===== config.mk =====
export PLATFORM = asap7
export DESIGN_NAME = udp_event_capture
export DESIGN_NICKNAME = d
export VERILOG_FILES = /design/src/rtl/udp_event_capture_pkg.sv /design/src/rtl/udp_sat_counter.sv /design/src/rtl/udp_event_capture.sv
export SDC_FILE = /design/constraint.sdc
export NUM_CORES = 1
export LEC_CHECK = 0
export BUFFER_PORTS_ARGS = -buffer_cell BUFx4_ASAP7_75t_R
export CAP_MARGIN = 5
export CORE_MARGIN = 1
export CORE_UTILIZATION = 25
export CORNER = TC
export CTS_CLUSTER_DIAMETER = 10
export DETAILED_ROUTE_END_ITERATION = 12
export RECOVER_POWER = 25
export SETUP_SLACK_MARGIN = 40.0
export SYNTH_ARGS = -nofsm -noshare
export SYNTH_HDL_FRONTEND = slang
export SYNTH_SLANG_ARGS = --single-unit

===== constraint.sdc =====
# times in ps, capacitances in fF
create_clock -name clk -period 310 [get_ports clk]
set_input_delay 46.5 -clock clk [delete_from_list [all_inputs] [get_ports clk]]
set_output_delay 46.5 -clock clk [all_outputs]
set_load 0.5 [all_outputs]

===== src/rtl/udp_event_capture_pkg.sv =====
// Shared definitions for the UDP event capture block: FSM state encodings
// and default widths for the window length and result counters.
package udp_event_capture_pkg;

   typedef enum logic [1:0] {
      ST_IDLE  = 2'd0,
      ST_COUNT = 2'd1,
      ST_DONE  = 2'd2
   } cap_state_t;

   localparam int WIN_W_DEF = 8;
   localparam int CNT_W_DEF = 8;

endpackage


===== src/rtl/udp_sat_counter.sv =====
// Saturating up-counter with synchronous clear. sat_hit flags an increment
// request that arrives while the counter is already at all-ones.
module udp_sat_counter #(
   parameter int CNT_W = 8
) (
   input  logic             clk,
   input  logic             rst,
   input  logic             clear,
   input  logic             inc,
   output logic [CNT_W-1:0] value,
   output logic             sat_hit
);

   logic [CNT_W-1:0] value_q;
   logic [CNT_W-1:0] value_d;
   logic             at_max;

   assign at_max  = &value_q;
   assign sat_hit = inc & at_max;
   assign value   = value_q;

   // Next value: clear wins, otherwise increment unless already saturated
   always_comb begin
      value_d = value_q;
      if (clear) begin
         value_d = '0;
      end else if (inc && !at_max) begin
         value_d = value_q + 1'b1;
      end
   end

   // Count register
   always_ff @(posedge clk or posedge rst) begin
      if (rst) begin
         value_q <= '0;
      end else begin
         value_q <= value_d;
      end
   end

endmodule


===== src/rtl/udp_event_capture.sv =====
// Measurement stage behind the UDP logic circuit: registers e and f, then over
// a programmed window counts rising edges of f and high cycles of e, and
// presents both counts to a reader through a valid/ready handshake.
module udp_event_capture
   import udp_event_capture_pkg::*;
#(
   parameter int WIN_W = WIN_W_DEF,
   parameter int CNT_W = CNT_W_DEF
) (
   input  logic             clk,
   input  logic             rst,
   input  logic             e_in,
   input  logic             f_in,
   input  logic             start,
   input  logic [WIN_W-1:0] win_len,
   output logic             busy,
   output logic             res_valid,
   input  logic             res_ready,
   output logic [CNT_W-1:0] rise_cnt,
   output logic [CNT_W-1:0] high_cnt,
   output logic             overflow
);

   cap_state_t       state_q, state_d;
   logic [WIN_W-1:0] remaining_q, remaining_d;
   logic             overflow_q, overflow_d;
   logic             e_q, f_q, f_prev_q;
   logic             rise;
   logic             cnt_clear;
   logic             cnt_en;
   logic             rise_sat, high_sat;

   // f history is never cleared, so a rise straddling the window start counts
   assign rise = f_q & ~f_prev_q;

   // Free-running input sampling and edge-detect history
   always_ff @(posedge clk or posedge rst) begin
      if (rst) begin
         e_q      <= 1'b0;
         f_q      <= 1'b0;
         f_prev_q <= 1'b0;
      end else begin
         e_q      <= e_in;
         f_q      <= f_in;
         f_prev_q <= f_q;
      end
   end

   // Window FSM: next state, window countdown, counter control, sticky overflow
   always_comb begin
      state_d     = state_q;
      remaining_d = remaining_q;
      overflow_d  = overflow_q;
      cnt_clear   = 1'b0;
      cnt_en      = 1'b0;
      case (state_q)
         ST_IDLE: begin
            if (start) begin
               cnt_clear  = 1'b1;
               overflow_d = 1'b0;
               if (win_len != '0) begin
                  state_d     = ST_COUNT;
                  remaining_d = win_len;
               end else begin
                  state_d = ST_DONE;
               end
            end
         end
         ST_COUNT: begin
            cnt_en      = 1'b1;
            remaining_d = remaining_q - 1'b1;
            if (rise_sat || high_sat) begin
               overflow_d = 1'b1;
            end
            if (remaining_q == WIN_W'(1)) begin
               state_d = ST_DONE;
            end
         end
         ST_DONE: begin
            if (res_ready) begin
               state_d = ST_IDLE;
            end
         end
         default: begin
            state_d = ST_IDLE;
         end
      endcase
   end

   // FSM, window counter and overflow registers
   always_ff @(posedge clk or posedge rst) begin
      if (rst) begin
         state_q     <= ST_IDLE;
         remaining_q <= '0;
         overflow_q  <= 1'b0;
      end else begin
         state_q     <= state_d;
         remaining_q <= remaining_d;
         overflow_q  <= overflow_d;
      end
   end

   udp_sat_counter #(.CNT_W(CNT_W)) u_rise_cnt (
      .clk     (clk),
      .rst     (rst),
      .clear   (cnt_clear),
      .inc     (cnt_en & rise),
      .value   (rise_cnt),
      .sat_hit (rise_sat)
   );

   udp_sat_counter #(.CNT_W(CNT_W)) u_high_cnt (
      .clk     (clk),
      .rst     (rst),
      .clear   (cnt_clear),
      .inc     (cnt_en & e_q),
      .value   (high_cnt),
      .sat_hit (high_sat)
   );

   assign busy      = (state_q == ST_COUNT);
   assign res_valid = (state_q == ST_DONE);
   assign overflow  = overflow_q;

endmodule


===== asap7_excerpts/config.mk =====
# Excerpt of asap7/config.mk
# A value set with ?= is a default, which the design's own settings replace.
export DONT_USE_CELLS          = *x1p*_ASAP7* *xp*_ASAP7*
export DONT_USE_CELLS          += SDF* ICG*
export IO_PLACER_H             ?= M4
export IO_PLACER_V             ?= M5
export MIN_ROUTING_LAYER       ?= M2
export MIN_CLK_ROUTING_LAYER   ?= M4
export MAX_ROUTING_LAYER       ?= M7

===== asap7_excerpts/tech.lef =====
# Excerpt of asap7/lef/asap7_tech_1x_201209.lef
LAYER M2
  TYPE ROUTING ;
  DIRECTION HORIZONTAL ;
  WIDTH 0.018 ;
  PITCH 0.045 0.036 ;
END M2
LAYER M3
  TYPE ROUTING ;
  DIRECTION VERTICAL ;
  PITCH 0.036 ;
  WIDTH 0.018 ;
END M3
LAYER M4
  TYPE ROUTING ;
  DIRECTION HORIZONTAL ;
  PITCH 0.048 ;
  WIDTH 0.024 ;
END M4
LAYER M5
  TYPE ROUTING ;
  DIRECTION VERTICAL ;
  PITCH 0.048 ;
  WIDTH 0.024 ;
END M5
LAYER M6
  TYPE ROUTING ;
  DIRECTION HORIZONTAL ;
  PITCH 0.064 ;
  WIDTH 0.032 ;
END M6
LAYER M7
  TYPE ROUTING ;
  DIRECTION VERTICAL ;
  PITCH 0.064 ;
  WIDTH 0.032 ;
  TYPE ROUTING ;
  DIRECTION VERTICAL ;
END M7
# Excerpt of asap7/lef/asap7sc7p5t_28_R_1x_220121a.lef
SITE asap7sc7p5t
  CLASS CORE ;
  SIZE 0.054 BY 0.270 ;
END asap7sc7p5t

===== asap7_excerpts/setRC.tcl =====
# Excerpt of asap7/setRC.tcl
# Resistance in kohm and capacitance in fF, per um of wire. Final timing uses extracted values instead.
set_layer_rc -layer M2 -resistance 4.62311E-02 -capacitance 1.84542E-01
set_layer_rc -layer M3 -resistance 3.63251E-02 -capacitance 1.53955E-01
set_layer_rc -layer M4 -resistance 2.03083E-02 -capacitance 1.89434E-01
set_layer_rc -layer M5 -resistance 1.93005E-02 -capacitance 1.71593E-01
set_layer_rc -layer M6 -resistance 1.18619E-02 -capacitance 1.76146E-01
set_layer_rc -layer M7 -resistance 1.25311E-02 -capacitance 1.47030E-01
set_wire_rc -signal -resistance 3.23151E-02 -capacitance 1.73323E-01
set_wire_rc -clock -resistance 5.13971E-02 -capacitance 1.44549E-01

===== asap7_excerpts/cells.lib =====
/* Excerpt of the cell library that the flow read, with its values unchanged. Cells: for some kinds
   of gate, the type with the most total area after synthesis (run 1). It also covers part of the
   worst setup path after synthesis (run 1). Some of that path's arcs have their delay table, with
   only the index points near the path's slews and loads. Where several tables fit an arc's edges,
   the slowest sets its delay; tables that set no delay on this path are left out. Units and nominal
   conditions, the same in each file, are given once. Other cells, attributes and tables are
   omitted. */
/* asap7/lib/NLDM/asap7sc7p5t_INVBUF_RVT_TT_nldm_220122.lib.gz */
library (asap7sc7p5t_INVBUF_RVT_TT_nldm_211120) {
  delay_model : table_lookup;
  capacitive_load_unit (1,ff);
  leakage_power_unit : "1pW";
  time_unit : "1ps";
  voltage_unit : "1V";
  nom_temperature : 25;
  nom_voltage : 0.7;
  operating_conditions (PVT_0P7V_25C) {
    process : 1;
    temperature : 25;
    voltage : 0.7;
  }
  lu_table_template (delay_template_7x7_x1) {
    variable_1 : input_net_transition;
    variable_2 : total_output_net_capacitance;
  }
  cell (BUFx6f_ASAP7_75t_R) {
    area : 0.1458;
    pin (Y) {
      direction : output;
      function : "A";
      timing () {
        related_pin : "A";
        timing_sense : positive_unate;
        timing_type : combinational;
        cell_fall (delay_template_7x7_x1) {
          index_1 ("10, 20");
          index_2 ("2.88, 5.76, 11.52");
          values ( \
            "17.6858, 19.9362, 23.7036", \
            "21.2604, 23.4789, 27.2467" \
          );
        }
      }
    }
    pin (A) {
      direction : input;
      capacitance : 1.20287;
    }
  }
  cell (INVx1_ASAP7_75t_R) {
    area : 0.04374;
    leakage_power () {
      value : 51.1588;
    }
    pin (Y) {
      direction : output;
      function : "!A";
    }
    pin (A) {
      direction : input;
      capacitance : 0.619928;
    }
  }
}
/* asap7/lib/NLDM/asap7sc7p5t_OA_RVT_TT_nldm_211120.lib.gz */
library (asap7sc7p5t_OA_RVT_TT_nldm_211120) {
  lu_table_template (delay_template_7x7_x1) {
    variable_1 : input_net_transition;
    variable_2 : total_output_net_capacitance;
  }
  cell (OAI21x1_ASAP7_75t_R) {
    area : 0.11664;
    pin (Y) {
      direction : output;
      function : "(!A1 * !A2) + (!B)";
      timing () {
        related_pin : "B";
        timing_sense : negative_unate;
        timing_type : combinational;
        when : "(!A1 * A2)";
        cell_rise (delay_template_7x7_x1) {
          index_1 ("20, 40");
          index_2 ("0.72, 1.44");
          values ( \
            "10.0604, 12.2765", \
            "13.3827, 16.5399" \
          );
        }
      }
    }
    pin (A1) {
      direction : input;
      capacitance : 1.1124;
    }
    pin (A2) {
      direction : input;
      capacitance : 0.952497;
    }
    pin (B) {
      direction : input;
      capacitance : 1.25069;
    }
  }
}
/* asap7/lib/NLDM/asap7sc7p5t_SEQ_RVT_TT_nldm_220123.lib */
library (asap7sc7p5t_SEQ_RVT_TT_nldm_220123) {
  lu_table_template (delay_template_7x7) {
    variable_1 : input_net_transition;
    variable_2 : total_output_net_capacitance;
  }
  cell (DFFASRHQNx1_ASAP7_75t_R) {
    area : 0.37908;
    leakage_power () {
      value : 288.555;
    }
    pin (QN) {
      direction : output;
      function : "IQN";
      timing () {
        related_pin : "CLK";
        timing_sense : non_unate;
        timing_type : rising_edge;
        cell_fall (delay_template_7x7) {
          index_1 ("5, 10, 20");
          index_2 ("1.44, 2.88, 5.76, 11.52");
          values ( \
            "58.133, 67.2161, 80.6453, 102.26", \
            "59.8579, 68.9454, 82.3745, 103.994", \
            "63.2169, 72.3062, 85.7377, 107.359" \
          );
        }
      }
    }
    pin (CLK) {
      direction : input;
      capacitance : 0.462899;
    }
    pin (D) {
      direction : input;
      capacitance : 0.561679;
    }
    pin (RESETN) {
      direction : input;
      capacitance : 0.73979;
    }
    pin (SETN) {
      direction : input;
      capacitance : 1.07945;
    }
    ff (IQN,IQNN) {
      clear : "!SETN";
      clocked_on : "CLK";
      next_state : "!D";
      preset : "!RESETN";
    }
  }
}
/* asap7/lib/NLDM/asap7sc7p5t_SIMPLE_RVT_TT_nldm_211120.lib.gz */
library (asap7sc7p5t_SIMPLE_RVT_TT_nldm_211120) {
  lu_table_template (delay_template_7x7_x1) {
    variable_1 : input_net_transition;
    variable_2 : total_output_net_capacitance;
  }
  cell (AND3x1_ASAP7_75t_R) {
    area : 0.08748;
    leakage_power () {
      value : 100.76;
    }
    pin (Y) {
      direction : output;
      function : "(A * B * C)";
    }
    pin (A) {
      direction : input;
      capacitance : 0.589755;
    }
    pin (B) {
      direction : input;
      capacitance : 0.553015;
    }
    pin (C) {
      direction : input;
      capacitance : 0.55229;
    }
  }
  cell (OR4x1_ASAP7_75t_R) {
    area : 0.10206;
    leakage_power () {
      value : 88.8269;
    }
    pin (Y) {
      direction : output;
      function : "(A) + (B) + (C) + (D)";
      timing () {
        related_pin : "D";
        timing_sense : positive_unate;
        timing_type : combinational;
        cell_fall (delay_template_7x7_x1) {
          index_1 ("5, 10, 20");
          index_2 ("1.44, 2.88, 5.76");
          values ( \
            "40.7448, 47.3437, 58.3922", \
            "41.7428, 48.3407, 59.393", \
            "43.6281, 50.2253, 61.2706" \
          );
        }
      }
    }
    pin (A) {
      direction : input;
      capacitance : 0.596175;
    }
    pin (B) {
      direction : input;
      capacitance : 0.551855;
    }
    pin (C) {
      direction : input;
      capacitance : 0.547777;
    }
    pin (D) {
      direction : input;
      capacitance : 0.567232;
    }
  }
  cell (OR5x1_ASAP7_75t_R) {
    area : 0.11664;
    pin (Y) {
      direction : output;
      function : "(A) + (B) + (C) + (D) + (E)";
      timing () {
        related_pin : "D";
        timing_sense : positive_unate;
        timing_type : combinational;
        cell_fall (delay_template_7x7_x1) {
          index_1 ("20, 40, 80, 160");
          index_2 ("0.72, 1.44, 2.88, 5.76");
          values ( \
            "47.8468, 52.3726, 59.6515, 71.5095", \
            "51.3961, 55.9351, 63.1926, 75.0521", \
            "56.8545, 61.5112, 68.937, 80.9289", \
            "64.6444, 69.4907, 77.1637, 89.4684" \
          );
        }
      }
      timing () {
        related_pin : "E";
        timing_sense : positive_unate;
        timing_type : combinational;
        cell_fall (delay_template_7x7_x1) {
          index_1 ("20, 40, 80");
          index_2 ("0.72, 1.44, 2.88");
          values ( \
            "48.4148, 52.9409, 60.2208", \
            "51.6454, 56.1852, 63.4548", \
            "56.4926, 61.1164, 68.4875" \
          );
        }
      }
    }
    pin (A) {
      direction : input;
      capacitance : 0.516661;
    }
    pin (B) {
      direction : input;
      capacitance : 0.469667;
    }
    pin (C) {
      direction : input;
      capacitance : 0.468006;
    }
    pin (D) {
      direction : input;
      capacitance : 0.468636;
    }
    pin (E) {
      direction : input;
      capacitance : 0.505944;
    }
  }
}

# ---- After elaboration in Yosys (flattened, before gate mapping)
# Index checks and enable logic that the tools add are counted.
dict set report classes {
  n_addsub 3
  n_mul 0
  div_mod_pow 0
  order_cmp 0
  eq_ne 8
  n_shift 0
  muxes 18
  bitwise_logic 6
  reduce_logical 15
}
# operator count
set op_table {}
lappend op_table {{$mux W8} 6}
lappend op_table {{$add A8 B1 Y8 const B} 2}
lappend op_table {{$pmux W8 S2} 1}
lappend op_table {{$reduce_and A8 Y1} 2}
lappend op_table {{$reduce_and A3 Y1} 3}
lappend op_table {{$eq A8 B1 Y1 const B} 1}
lappend op_table {{$mux W2} 4}
lappend op_table {{$reduce_bool A8 Y1} 1}
lappend op_table {{$sub A8 B1 Y8 const B} 1}
lappend op_table {{$ne A2 B1 Y1 const B} 3}
lappend op_table {{$pmux W2 S3} 1}
lappend op_table {{$reduce_bool A2 Y1} 3}
lappend op_table {{$and A1 B1 Y1} 5}
lappend op_table {{$mux W1} 5}
lappend op_table {{$ne A2 B2 Y1 const B} 2}
lappend op_table {{$eq A2 B1 Y1 const B} 1}
lappend op_table {{$eq A2 B2 Y1 const B} 1}
lappend op_table {{$logic_and A1 B1 Y1} 2}
lappend op_table {{$logic_not A1 Y1} 2}
lappend op_table {{$logic_not A2 Y1} 1}
lappend op_table {{$pmux W1 S2} 1}
lappend op_table {{$logic_or A1 B1 Y1} 1}
lappend op_table {{$not A1 Y1} 1}
dict set report word_totals {
  reg_bits 30
  latchBits 0
  ram_bits 0
  romBits 0
  input_bits 14
  out_inout_bits 19
  wordCells 58
  memories 0
}

# ---- Depth between registers and ports, before layout
# Gate-level depths: netlist (run 1).
dict set report depth {
  word_depth 7
  mapped_depth 7
  depth_no_buf 5
}

# ---- By module
# From an unflattened synthesis (run 1), not the netlist that was laid out.
dict set report hier_totals {
  hier_cells 178
  area_unflattened_um2 24.946
}
# module instances cells_each area_each_um2 seq_area_each_um2
set by_module_without_submodules {}
lappend by_module_without_submodules {udp_sat_counter 2 47 6.444 3.033}
lappend by_module_without_submodules {udp_event_capture 1 84 12.058 5.307}

# ---- Worst setup path before layout (run 1)
# Ideal clock, no wire load.
dict set report synth_timing {
  kind {register to register}
  startpoint {register u_rise_cnt.value_q[0], in the netlist u_rise_cnt.value[0]}
  endpoint {register u_rise_cnt.value_q[7], in the netlist u_rise_cnt.value[7]}
  setup_time_ps 27.9
  arrival_time_ps 254.7
  t_required_ps 282.1
  setup_slack_ps 27.4
  path_stages_with_launch 6
  path_buffers 1
  period_less_slack_ps 282.6
  cell_sequence {DFFASRHQNx1 OR5x1 OR5x1 BUFx6f OR4x1 OAI21x1}
}
dict set report synth_via {
  elab_chain_len 4
  word_cells_on_any_way 7
  classes_between {add/sub (1); mux (2); reduce/logical (4)}
}
# item line_no
set synth_rtl {}
lappend synth_rtl {{from (decl)} udp_sat_counter.sv:14} ;# logic [CNT_W-1:0] value_q;
lappend synth_rtl {{from (signal assigned)} udp_sat_counter.sv:37} ;# value_q <= value_d;
lappend synth_rtl {{parallel branches: the longest is 4 deep, another holds $add A8 B1 Y8} -}
# Several ways; the timed one is not identified. The select of a mux whose other input is x is not followed.
# A chain may end at the register's enable or synchronous reset.

# ---- Worst setup path after layout (run 1)
dict set report layout_timing {
  startpoint {register u_high_cnt.value_q[3], in the netlist u_high_cnt.value[3]}
  endpoint {register overflow_q, in the netlist overflow}
}
dict set report layout_via {
  elab_chain_len 5
}
# item line_no
set layout_rtl {}
lappend layout_rtl {{from (decl)} udp_sat_counter.sv:14}
lappend layout_rtl {{from (signal assigned)} udp_sat_counter.sv:37}
lappend layout_rtl {{$reduce_and A8 Y1} udp_sat_counter.sv:18} ;# assign at_max = &value_q;
lappend layout_rtl {{$and A1 B1 Y1} udp_sat_counter.sv:19} ;# assign sat_hit = inc & at_max;
lappend layout_rtl {{$logic_or A1 B1 Y1} udp_event_capture.sv:72} ;# if (rise_sat || high_sat) begin
lappend layout_rtl {{$ne A2 B1 Y1 (no line)} -}
lappend layout_rtl {{$reduce_and A3 Y1 (no line)} -}
lappend layout_rtl {{to (signal assigned)} udp_event_capture.sv:99} ;# overflow_q <= overflow_d;
lappend layout_rtl {{to (decl)} udp_event_capture.sv:26} ;# logic overflow_q, overflow_d;
# Every way passes these cells.

# ---- Cells and area after synthesis (run 1), for the excerpt's cell types
# cell count total_area_um2
set synth_cell_usage {}
lappend synth_cell_usage {DFFASRHQNx1 30 11.372}
lappend synth_cell_usage {INVx1 32 1.400}
lappend synth_cell_usage {AND3x1 14 1.225}
lappend synth_cell_usage {OR4x1 10 1.021}
lappend synth_cell_usage {OAI21x1 6 0.700}
lappend synth_cell_usage {OR5x1 5 0.583}
lappend synth_cell_usage {BUFx6f 1 0.146}
lappend synth_cell_usage {{types not in the excerpt (21)} 90 9.142}
lappend synth_cell_usage {total 188 25.588}

# ---- Cell delays on the worst setup path before layout (run 1)
# Ideal clock, no wire load.
dict set report synth_path_start {
  kind {register to register}
  launch_clock_arrival_ps 0.0
}
# cell pins edges input_slew_ps output_load_fF arc_delay_ps t_out_ps
set synth_arcs {}
lappend synth_arcs {DFFASRHQNx1 {CLK to QN} {rise to fall} 0.0 3.21 67.0 67.0}
lappend synth_arcs {OR5x1 {D to Y} {fall to fall} 40.2 2.01 58.9 125.9}
lappend synth_arcs {OR5x1 {E to Y} {fall to fall} 25.7 1.20 52.4 178.2}
lappend synth_arcs {BUFx6f {A to Y} {fall to fall} 19.9 5.22 23.0 201.3}
lappend synth_arcs {OR4x1 {D to Y} {fall to fall} 10.8 1.79 43.5 244.8}
lappend synth_arcs {OAI21x1 {B to Y} {fall to rise} 22.0 0.56 9.9 254.7}
dict set report synth_path_end {
  arrival_time_ps 254.7
  t_required_ps 282.1
  setup_slack_ps 27.4
}

==> results of run 1 <==
-- state kept, by name (all words and copies together), names as in the netlist --
name / count
remaining_q: 8
u_high_cnt.value: 8
u_rise_cnt.value: 8
state_q: 2
e_q: 1
f_prev_q: 1
f_q: 1
overflow: 1
-- per-stage QoR --
stage | setup WS, ps | cells | instance area, um2 | hold WS (ps) | util [%]
finish | 44.57 | 338 | 33.68 | 18.39 | 33.57
global route | 40.17 | 338 | 33.68 | 14.50 | 33.57
CTS | 44.42 | 334 | 33.36 | 0.8286 | 33.25
detailed placement | 37.26 | 321 | 32.16 | 59.08 | 32.05
global placement | 39.24 | 321 | 32.16 | 59.09 | 32.05
floorplan | 39.17 | 217 | 26.86 | 36.12 | -
-- logic make-up (layout without fill, tap and decap cells) --
| group | Yosys count | count (layout) | synth area share (%) |
|---|---|---|---|
| DFF | 30 | 30 | 44.44 |
| AOI/OAI and AO/OA | 47 | 47 | 21.08 |
| other | 1 | 30 | 0.1709 |
| buffers and inverters | 41 | 88 | 8.319 |
| and+or+nand+nor | 69 | 69 | 25.98 |
-- per-layer routing --
metal  vias to the layer above  routed length (um)  share of wire, %  GRT usage, %
M4                          14                  58                10         2.026
M3                         119                 253                46         8.419
M6                           0                   0                 0             0
M1                         799                   -                 -             -
M2                        1175                 234                42         11.88
M5                           0                   8               1.4        0.8944
M7                           -                   0                 0             0
-- cells in the mapped netlist, types with 2 or more instances --
library cell	count	area share (%)
INVx1	32	5.5
DFFASRHQNx1	30	44
AND3x1	14	4.8
AO21x1	10	3.4
OR4x1	10	4.0
OR3x1	9	3.1
BUFx2	8	2.3
NAND2x1	8	2.7
AOI21x1	7	3.2
NOR2x1	7	2.4
AND4x1	6	2.4
AO32x1	6	2.7
OA211x2	6	2.7
OAI21x1	6	2.7
OAI22x1	5	2.8
OR5x1	5	2.3
AND5x1	4	1.8
OA21x2	4	1.6
OR2x2	2	0.68
-- worst reg2reg max path, stage by stage (launching register included) --
cell and delay [ps]:
DFFASRHQNx1 81, OR5x1 68, OR4x1 55, OAI22x1 18
AO32x1 26
-- path summary, 6_finish.rpt --
| path | end | startpoint | cells past startpoint | slack, ps |
|---|---|---|---|---|
| setup / recovery | overflow | u_high_cnt.value[3] | 4 | 45 |
| hold / removal | e_q | e_in | 2 | 18 |
| setup reg to reg | overflow | u_high_cnt.value[3] | 4 | 45 |
| hold reg to reg | u_rise_cnt.value[7] | u_rise_cnt.value[7] | 1 | 60 |
| max in group asynchronous | remaining_q[5] | rst | 3 | 231 |
| min in group asynchronous | u_high_cnt.value[6] | rst | 3 | 44 |
-- layout make-up --
cell class,count,area [um2]
Fill cell,491,66.66
Multi-Input combinational cell,116,12.10
Sequential cell,30,11.37
Timing Repair Buffer,49,4.709
Tap cell,74,2.158
Inverter,32,1.414
Tie cell,30,1.312
Clock buffer,6,0.5395
Clock inverter,1,0.07290
-- placed cells by master (no fill, tap or decap), drive strengths merged --
cell	n
AO21	10
TIEHI	30
AND4	6
OAI21	6
OR5	5
NOR2	7
DFFASRHQN	30
INV	33
AND5	4
AOI21	7
OA22	1
OR2	3
BUF	55
OR4	10
OA211	6
OAI22	5
AND2	1
OA21	4
AOI211	1
AOI22	1
NAND2	8
NOR3	1
OR3	9
AO32	6
AND3	15
-- power by group --
part | internal (uW) | switching, uW | leakage (uW) | total (uW)
logic | 140 | 125 | 0.0195 | 264
registers | 151 | 41.5 | 0.00494 | 192
clock network | 28.6 | 41.0 | 0.000657 | 69.6
-- timing repair --
item                                    in CTS  in global routing
hold endpoints to repair                     1                  1
gates cloned                                 0                  0
setup buffers                                5                  3
pin swaps                                    1                  2
endpoints found under the setup margin       2                  1
gates resized for setup                      2                  0
hold buffers                                 1                  1
==> key figures, run 1 <==
Outcome
  – Outcome: finished, final reports clean

Worst setup path
  – Crit. End Element: flop
  – WP data required: 343 ps
  – Kind of cell adding the most delay to the critical path: simple AND/OR/NAND/NOR gates
  – CP cell instances: OR5x1 > OR4x1 > OAI22x1 > AO32x1
  – Type of origin of the critical path: flop
  – CP max-delay cell: DFFASRHQNx1
  – Crit path largest cell delay: 81 ps
  – Crit path DAT: 299 ps
  – Crit path buf inv count: 0
  – Crit Path Class: reg2reg
  – Crit-path max FO: 5

Floorplanning
  – Die Ht: 12.12 um
  – Die width: 12.12 um
  – Core footprint: 100.3 um2
  – Initial Utilization: 25.50%
  – Row cnt: 37
  – Die area: 146.8 um2
  – # IOs: 33

Timing
  – Final worst-path cycle share: 85.62%
  – Slew @ Worst Pin: 133.7 ps
  – Max-slew violation count: 0
  – Worst-case clock skew: 4.679 ps
  – Minimum clock period: 265.4 ps
  – RSZ-0062 raised after global routing: false
  – Sum of negative setup slack: 0 ps
  – Max Fclk: 3768 MHz
  – # setup viols final: 0
  – Final hold vios: 0
  – Max_slew headroom: 58.23%

Detailed routing
  – Routed Antenna Nets: 0
  – DR vias/cell: 6.234
  – Routed wire length: 554 um
  – Wire per inst: 1.639 um
  – Drt drc: 0
  – TritonRoute pass-1 iters: 2
  – Vias: 2107
  – DR iter-0 viols: 68

Synthesis
  – Sequential fraction of the synthesis area: 44.44%
  – FFs w/ async S/R, synth: 100.0%
  – Number of distinct library cells after synthesis: 28
  – Netlist Area Pre-Place: 25.59 um2
  – Syn_area_per_cell: 0.1361 um2
  – YS warnings: 1
  – Predominant post-synthesis flop cell: DFFASRHQNx1
  – Post-Synthesis Cells: 188
  – Synthesized flop and latch total: 30

Global route
  – Number of global-route vias before repair: 1893
  – First-pass GRT wire length: 917 um
  – GR Util All Layers: 4.721%
  – GR Overflow Total: 0
  – Pin count of the biggest net entering global routing: 31

Layout
  – Share of layout cells above drive strength 1: 28.03%
  – Antenna cells: 0
  – Area grow syn2layout: 31.62%
  – Final nets: 278

Power and ir drop
  – Total power draw: 526.3 uW
  – Peak VDD IR: 0.002996 V
  – Pwr dens: 15630 mW/mm2
  – P_leak: 0.02506 uW

Clock tree
  – Worst skew pair latency: 50 ps
  – CTS Buf Count: 5
  – Clock Path Buffers: 2
  – Clock sinks: 30
  – H-Tree Depth: 2
  – Root buffer cell: BUFx2
  – Clock slew at reported path FFs: 32 ps
  – CTS tree: built

Run
  – Max_cap viols: 0

Placement
  – I/O Buffers: 32
  – Hpwl dp: 405.4 um
  – GP Congestion: 0.5279

Min path
  – Worst hold path class: in2reg
Power figures use the tool's default switching activity.
==> run 2: changes to the inputs <==
--- a/config.mk
+++ b/config.mk
@@ -5,6 +5,7 @@
 export SDC_FILE = /design/constraint.sdc
 export NUM_CORES = 1
 export LEC_CHECK = 0
+export ABC_AREA = 1
 export BUFFER_PORTS_ARGS = -buffer_cell BUFx4_ASAP7_75t_R
 export CAP_MARGIN = 5
 export CORE_MARGIN = 1
==> key figures, run 2 <==
Worst setup path
  – Crit path largest cell delay: 71 ps (-10 ps)
  – CP cell instances: INVx3 > BUFx3 > BUFx3 > NOR2x1 > BUFx4
  – Kind of cell adding the most delay to the critical path: buffers and inverters
  – Register-to-register setup slack: 53 ps (+9 ps)
  – Worst R2R Path Depth: 6 (+2)
  – WP data required: 264 ps (-80 ps)
  – Crit path DAT: 215 ps (-84 ps)
  – Crit. End Element: output pin
  – Crit-path max FO: 3 (-2)
  – Reg-to-reg startpoint: u_rise_cnt.value[1]
  – Crit Path Class: reg2out
  – CP max-delay cell: DFFASRHQNx1
  – Crit path buf inv count: 4 (+4)
  – CP dominant cell by count: BUFx3
  – Reg-to-reg endpoint: u_rise_cnt.value[1]
  – Type of origin of the critical path: flop

Power and ir drop
  – P_leak: 0.03103 uW (+24%)
  – Logic pwr share: 41.0% (-9.2 points)
  – Flop pwr share: 40.3% (+3.8 points)
  – Peak VDD IR: 0.003919 V (+31%)
  – Clock power frac: 18.8% (+5.6 points)
  – Sw Share: 36.50% (-2.9 points)
  – Pwr dens: 10980 mW/mm2 (-30%)
  – Switching pwr: 150.8 uW (-27%)
  – Internal Power: 262.3 uW (-18%)

Detailed routing
  – Routed Antenna Nets: 0 (unchanged)
  – DR iter-0 viols: 44 (-35%)
  – Wl on M2: 222 um (-5.1%)
  – Routed wire length: 539 um (-2.7%)
  – Wire per inst: 1.400 um (-15%)
  – Drt drc: 0 (unchanged)
  – DR vias/cell: 5.436 (-13%)
  – TritonRoute pass-1 iters: 2 (unchanged)
  – Vias: 2093 (-0.66%)
  – M4 routed wirelength: 42 um (-28%)
  – M3 wire length: 256 um (+1.2%)
  – DR top layer: M5

Timing
  – Max-slew violation count: 0 (unchanged)
  – Final hold vios: 0 (unchanged)
  – Minimum clock period: 261.6 ps (-3.805 ps)
  – Max_slew headroom: 57.16% (-1.1 points)
  – Worst-case clock skew: 2.992 ps (-1.687 ps)
  – Slew @ Worst Pin: 137.1 ps (+3.405 ps)
  – Setup ws final: 48.38 ps (+3.805 ps)
  – Final worst-path cycle share: 84.39% (-1.2 points)
  – # setup viols final: 0 (unchanged)
  – Hold slack: 17.68 ps (-0.7053 ps)
  – RSZ-0062 raised after global routing: false
  – Max Fclk: 3822 MHz (+1.5%)
  – Sum of negative setup slack: 0 ps (unchanged)

Synthesis
  – Synth area leaders: DFFASRHQNx1 (39%), NAND2x1 (10%), NOR2x1 (8.1%)
  – Predominant post-synthesis flop cell: DFFASRHQNx1
  – Syn_area_per_cell: 0.1272 um2 (-6.6%)
  – Post-Synthesis Cells: 230 (+22%)
  – Synth top area share: 38.88% (-5.6 points)
  – Post-synth top cells: INVx1 (36), NAND2x1 (35), DFFASRHQNx1 (30), NOR2x1 (27), AOI21x1 (20)
  – Netlist Area Pre-Place: 29.25 um2 (+14%)
  – FFs w/ async S/R, synth: 100.0% (unchanged)
  – YS warnings: 1 (unchanged)
  – Synthesized flop and latch total: 30 (unchanged)
  – Number of distinct library cells after synthesis: 26 (-7.1%)
  – Most frequent cell after synthesis: INVx1
  – Dominant cell type by area after synthesis: DFFASRHQNx1
  – Sequential fraction of the synthesis area: 38.88% (-5.6 points)

Global route
  – GR Util All Layers: 4.351% (-0.37 points)
  – Pin count of the biggest net entering global routing: 31 (unchanged)
  – GR Overflow Total: 0 (unchanged)
  – Number of global-route vias before repair: 2028 (+7.1%)
  – First-pass GRT wire length: 931 um (+1.5%)

Layout
  – Design area: 37.62 um2 (+12%)
  – Commonest non-fill, non-tap cells in the layout: BUFx4 (37), NAND2x1 (35), INVx1 (35), DFFASRHQNx1 (30), TIEHIx1 (30)
  – Antenna cells: 0 (unchanged)
  – Commonest non-fill, non-tap cell in the layout: BUFx4
  – Area grow syn2layout: 28.62%
  – Layout Cells excl Fill: 385 (+14%)
  – Fillcell total: 586 (+19%)
  – Final nets: 322 (+16%)
  – Share of layout cells above drive strength 1: 27.69% (-0.34 points)

Min path
  – Hold_sp: f_in
  – Worst hold path class: in2reg
  – Min-Delay Endpoint: f_q
  – Hold path cells: 2 (unchanged)

Clock tree
  – Clock sinks: 30 (unchanged)
  – CTS tree: built
  – Clock Path Buffers: 2 (unchanged)
  – Clock slew at reported path FFs: 19 ps (-12 ps)
  – Root buffer cell: BUFx4
  – H-Tree Depth: 2 (unchanged)
  – CTS Buf Count: 5 (unchanged)
  – Worst skew pair latency: 54 ps (+3 ps)

Placement
  – Placement Cell Area: 36.01 um2 (+12%)
  – Pre-CTS WS: 40.47 ps (+3.211 ps)
  – Hpwl dp: 424 um (+4.6%)
  – GP Congestion: 0.5328 (+0.93%)
  – Inst Count DP: 369 (+15%)
  – I/O Buffers: 32 (unchanged)

Floorplanning
  – # IOs: 33 (unchanged)
  – Die area: 164.3 um2 (+12%)
  – Die Ht: 12.82 um (+5.8%)
  – Die width: 12.82 um (+5.8%)
  – Row cnt: 39 (+5.4%)
  – Core footprint: 113.2 um2 (+13%)
  – Initial Utilization: 25.85% (+0.35 points)

Outcome
  – Outcome: finished, final reports clean

Run
  – Max_cap viols: 0 (unchanged)
[run 2: cell types whose count changed after synthesis, moves of 7 or more]
cell / previous run / this run
NOR2x1: 7 / 27
AND3x1: 14 / 3
BUFx2: 8 / 1
AO21x1: 10 / 18
OR4x1: 10 / 0
AOI21x1: 7 / 20
OAI21x1: 6 / 15
NAND2x1: 8 / 35
[run 2: worst reg2reg max path: stages (launching register included)]
cell and delay (ps):
DFFASRHQNx1 81, NOR2x2 26, NAND2x2 16, OAI21x1 50, INVx4 23, OR3x1 33
NAND2x1 12
[run 2: per-stage QoR]
stage / util (%) / total power, uW
after floorplan: - / 282.4
after global placement: 31.83 / 339.2
after detailed placement: 31.83 / 341.1
after CTS: 32.87 / 418.0
after global routing: 33.24 / 431.6
final: 33.24 / 413.2
[run 2: layout make-up]
type / count / area (um2) / share of cell area [%]
multi-input combinational: 152 / 15.41 / 40.97
sequential: 30 / 11.37 / 30.23
timing repair buffer: 46 / 4.505 / 11.98
tap: 78 / 2.274 / 6.047
inverter: 43 / 2.056 / 5.465
tie: 30 / 1.312 / 3.488
clock buffer: 6 / 0.6853 / 1.822
[run 2: how the worst max path moves through the flow]
stage | startpoint | endpoint | slack [ps] | depth (start not counted)
global route | u_rise_cnt.value[1] | u_rise_cnt.value[1] | 41 | 6
floorplan | state_q[1] | u_rise_cnt.value[1] | 66 | 6
global placement | state_q[1] | remaining_q[5] | 51 | 7
finish | state_q[0] | res_valid | 48 | 5
detailed placement | state_q[1] | remaining_q[5] | 40 | 7
CTS | state_q[0] | busy | 40 | 5
[run 2: kinds of logic (layout without fill, tap and decap cells)]
logic type,Yosys count,in the layout,synth area share (%)
compound gates,59,59,21.44
xor+xnor,4,4,2.193
buf+inv,47,95,8.275
flops,30,30,38.88
other cells,1,30,0.1496
simple gates,89,89,29.06
[run 2: power by group through the flow]
stage / Combinational, uW / Sequential [uW] / Clock, uW
floorplan: 115 / 167 / 0
global placement: 170 / 169 / 0
detailed placement: 172 / 169 / 0
CTS: 172 / 167 / 79.3
global route: 181 / 168 / 82.6
finish: 169 / 166 / 77.5
[run 2: repair_timing]
action	4_1_cts	5_1_grt
endpoints found under the hold margin	1	1
resized for setup	3	1
hold buffers	1	1
setup buffers	4	4
endpoints found under the setup margin	1	4
[run 2: routing by layer]
layer | vias to the layer above | global-route usage [%]
M1 | 838 | -
M3 | 81 | 8.139
M5 | 0 | 1.455
M2 | 1151 | 9.951
M4 | 23 | 1.822
M7 | - | 0
M6 | 0 | 0
==> run 3: changes to the inputs <==
==> constraint.sdc (replaced) <==
# times in ps, capacitances in fF
create_clock -name clk -period 274 [get_ports clk]
set_input_delay 41.1 -clock clk [delete_from_list [all_inputs] [get_ports clk]]
set_output_delay 41.1 -clock clk [all_outputs]
set_load 0.5 [all_outputs]
==> key figures, run 3 (same netlist as run 2, synthesis figures left out) <==
Layout
  – Share of layout cells above drive strength 1: 36.23% (+8.5 points)
  – Commonest non-fill, non-tap cells in the layout: BUFx4 (35), NAND2x1 (32), INVx1 (31), DFFASRHQNx1 (30), TIEHIx1 (30)
  – Commonest non-fill, non-tap cell in the layout: BUFx4
  – Antenna cells: 0 (unchanged)
  – Area grow syn2layout: 40.23%
  – Finished Core Util: 36.25% (+3.0 points)
  – Final nets: 347 (+7.8%)
  – Design area: 41.01 um2 (+9.0%)

Timing
  – Max-slew violation count: 0 (unchanged)
  – Minimum clock period: 241.5 ps
  – Slew @ Worst Pin: 134.8 ps (-2.269 ps)
  – RSZ-0062 raised after global routing: true
  – Max Fclk: 4140 MHz
  – Worst-case clock skew: 3.726 ps (+0.7343 ps)
  – Max_slew headroom: 57.87% (+0.71 points)
  – Sum of negative setup slack: 0 ps (unchanged)
  – Hold slack: 10.60 ps (-7.087 ps)
  – Final hold vios: 0 (unchanged)
  – # setup viols final: 0 (unchanged)
  – Final worst-path cycle share: 88.15%

Placement
  – Placement Cell Area: 36.61 um2 (+1.7%)
  – GP Congestion: 0.5208 (-2.3%)
  – I/O Buffers: 32 (unchanged)
  – Hpwl dp: 438.5 um (+3.4%)

Worst setup path
  – Register-to-register setup slack: 36 ps (-18 ps)
  – Reg-to-reg endpoint: remaining_q[0]
  – Crit path DAT: 200 ps (-15 ps)
  – Crit Path Class: reg2out
  – Worst R2R Path Depth: 7 (+1)
  – Reg-to-reg startpoint: state_q[1]
  – Crit. End Element: output pin
  – Type of origin of the critical path: flop
  – WP data required: 233 ps (-31 ps)
  – Crit-path max FO: 3 (unchanged)

Floorplanning
  – Die width: 12.82 um (unchanged)
  – Die area: 164.3 um2 (unchanged)
  – Initial Utilization: 25.85% (unchanged)
  – Die Ht: 12.82 um (unchanged)
  – # IOs: 33 (unchanged)
  – Row cnt: 39 (unchanged)
  – Core footprint: 113.2 um2 (unchanged)

Clock tree
  – Root buffer cell: BUFx4
  – Clock Path Buffers: 2 (unchanged)
  – Clock sinks: 30 (unchanged)
  – CTS Buf Count: 5 (unchanged)
  – CTS tree: built
  – Worst skew pair latency: 55 ps (about the same)
  – H-Tree Depth: 2 (unchanged)
  – Clock slew at reported path FFs: 20 ps (about the same)

Min path
  – Min-Delay Endpoint: f_q
  – Hold_sp: f_in
  – Hold path cells: 2 (unchanged)
  – Worst hold path class: in2reg

Global route
  – GR Overflow Total: 0 (unchanged)
  – GR Util All Layers: 4.519% (+0.17 points)
  – First-pass GRT wire length: 962 um (+3.3%)
  – Number of global-route vias before repair: 2130 (+5.0%)
  – Pin count of the biggest net entering global routing: 31 (unchanged)

Detailed routing
  – Routed Antenna Nets: 0 (unchanged)
  – Wire per inst: 1.413 um (+0.90%)
  – Vias: 2211 (+5.6%)
  – DR iter-0 viols: 8 (-82%)
  – DR vias/cell: 5.367 (-1.3%)
  – Drt drc: 0 (unchanged)
  – TritonRoute pass-1 iters: 3 (+1)
  – Routed wire length: 582 um (+8.0%)

Power and ir drop
  – P_leak: 0.03760 uW (+21%)
  – Peak VDD IR: 0.004336 V (+11%)
  – Pwr dens: 12470 mW/mm2 (+14%)

Outcome
  – Outcome: finished, final reports clean

Run
  – Max_cap viols: 0 (unchanged)
run 3: cell count changes in the layout (fill, tap and decap cells not counted), moves of 2 or more:
cell,change
BUFx6f,+7
NOR2x1,-2
BUFx4,-2
NAND2x2,+3
NOR2x2,+2
INVx1,-4
BUFx3,+18
INVx2,+3
NAND2x1,-3
run 3: layer usage:
layer	up-vias	global-route usage, %	wire [um]
M1	892	-	-
M2	1211	9.791	225
M3	88	9.158	292
M4	20	1.749	46
M5	0	1.329	18
M6	0	0	0
M7	-	0	0
run 3: final cells by class:
| class | instances | area (um2) |
|---|---|---|
| clock inverter | 1 | 0.08748 |
| clock buffer | 7 | 0.8894 |
| multi-input combinational | 153 | 15.89 |
| timing repair buffer | 70 | 7.013 |
| fill | 579 | 72.14 |
| tap | 78 | 2.274 |
| inverter | 43 | 2.172 |
| tie | 30 | 1.312 |
| sequential | 30 | 11.37 |
run 3: worst max-delay path, stage by stage, from the launching register on:
cell and delay (ps):
DFFASRHQNx1 72, BUFx3 30, BUFx6f 19, NOR2x2 10, BUFx6f 16
run 3: how the worst max path moves through the flow:
stage,endpoint,start
final,res_valid,state_q[1]
after global routing,busy,state_q[0]
after CTS,res_valid,state_q[1]
after detailed placement,u_high_cnt.value[5],u_high_cnt.value[0]
after global placement,u_high_cnt.value[5],u_high_cnt.value[0]
after floorplan,u_rise_cnt.value[1],state_q[1]
run 3: per-stage QoR:
| stage | total power [uW] | setup slack (ps) | instances |
|---|---|---|---|
| after detailed placement | 393.2 | 19.24 | 375 |
| after global routing | 533.1 | 26.85 | 412 |
| after global placement | 390.5 | 25.64 | 375 |
| after floorplan | 319.6 | 34.36 | 259 |
| final | 511.4 | 32.47 | 412 |
| after CTS | 510.1 | 31.31 | 403 |
run 3: repair_timing:
| item | CTS | global route |
|---|---|---|
| hold buffers | 2 | 0 |
| pin swaps | 7 | 7 |
| endpoints found under the hold margin | 2 | 0 |
| setup buffers | 16 | 9 |
| endpoints found under the setup margin | 23 | 27 |
| gates cloned | 2 | 0 |
| gates resized for setup | 21 | 7 |
run 3: power by group:
group          internal, uW  switching [uW]  total, uW
combinational           108             109        216
sequential              157            27.9        185
clock                  62.0            48.4        110
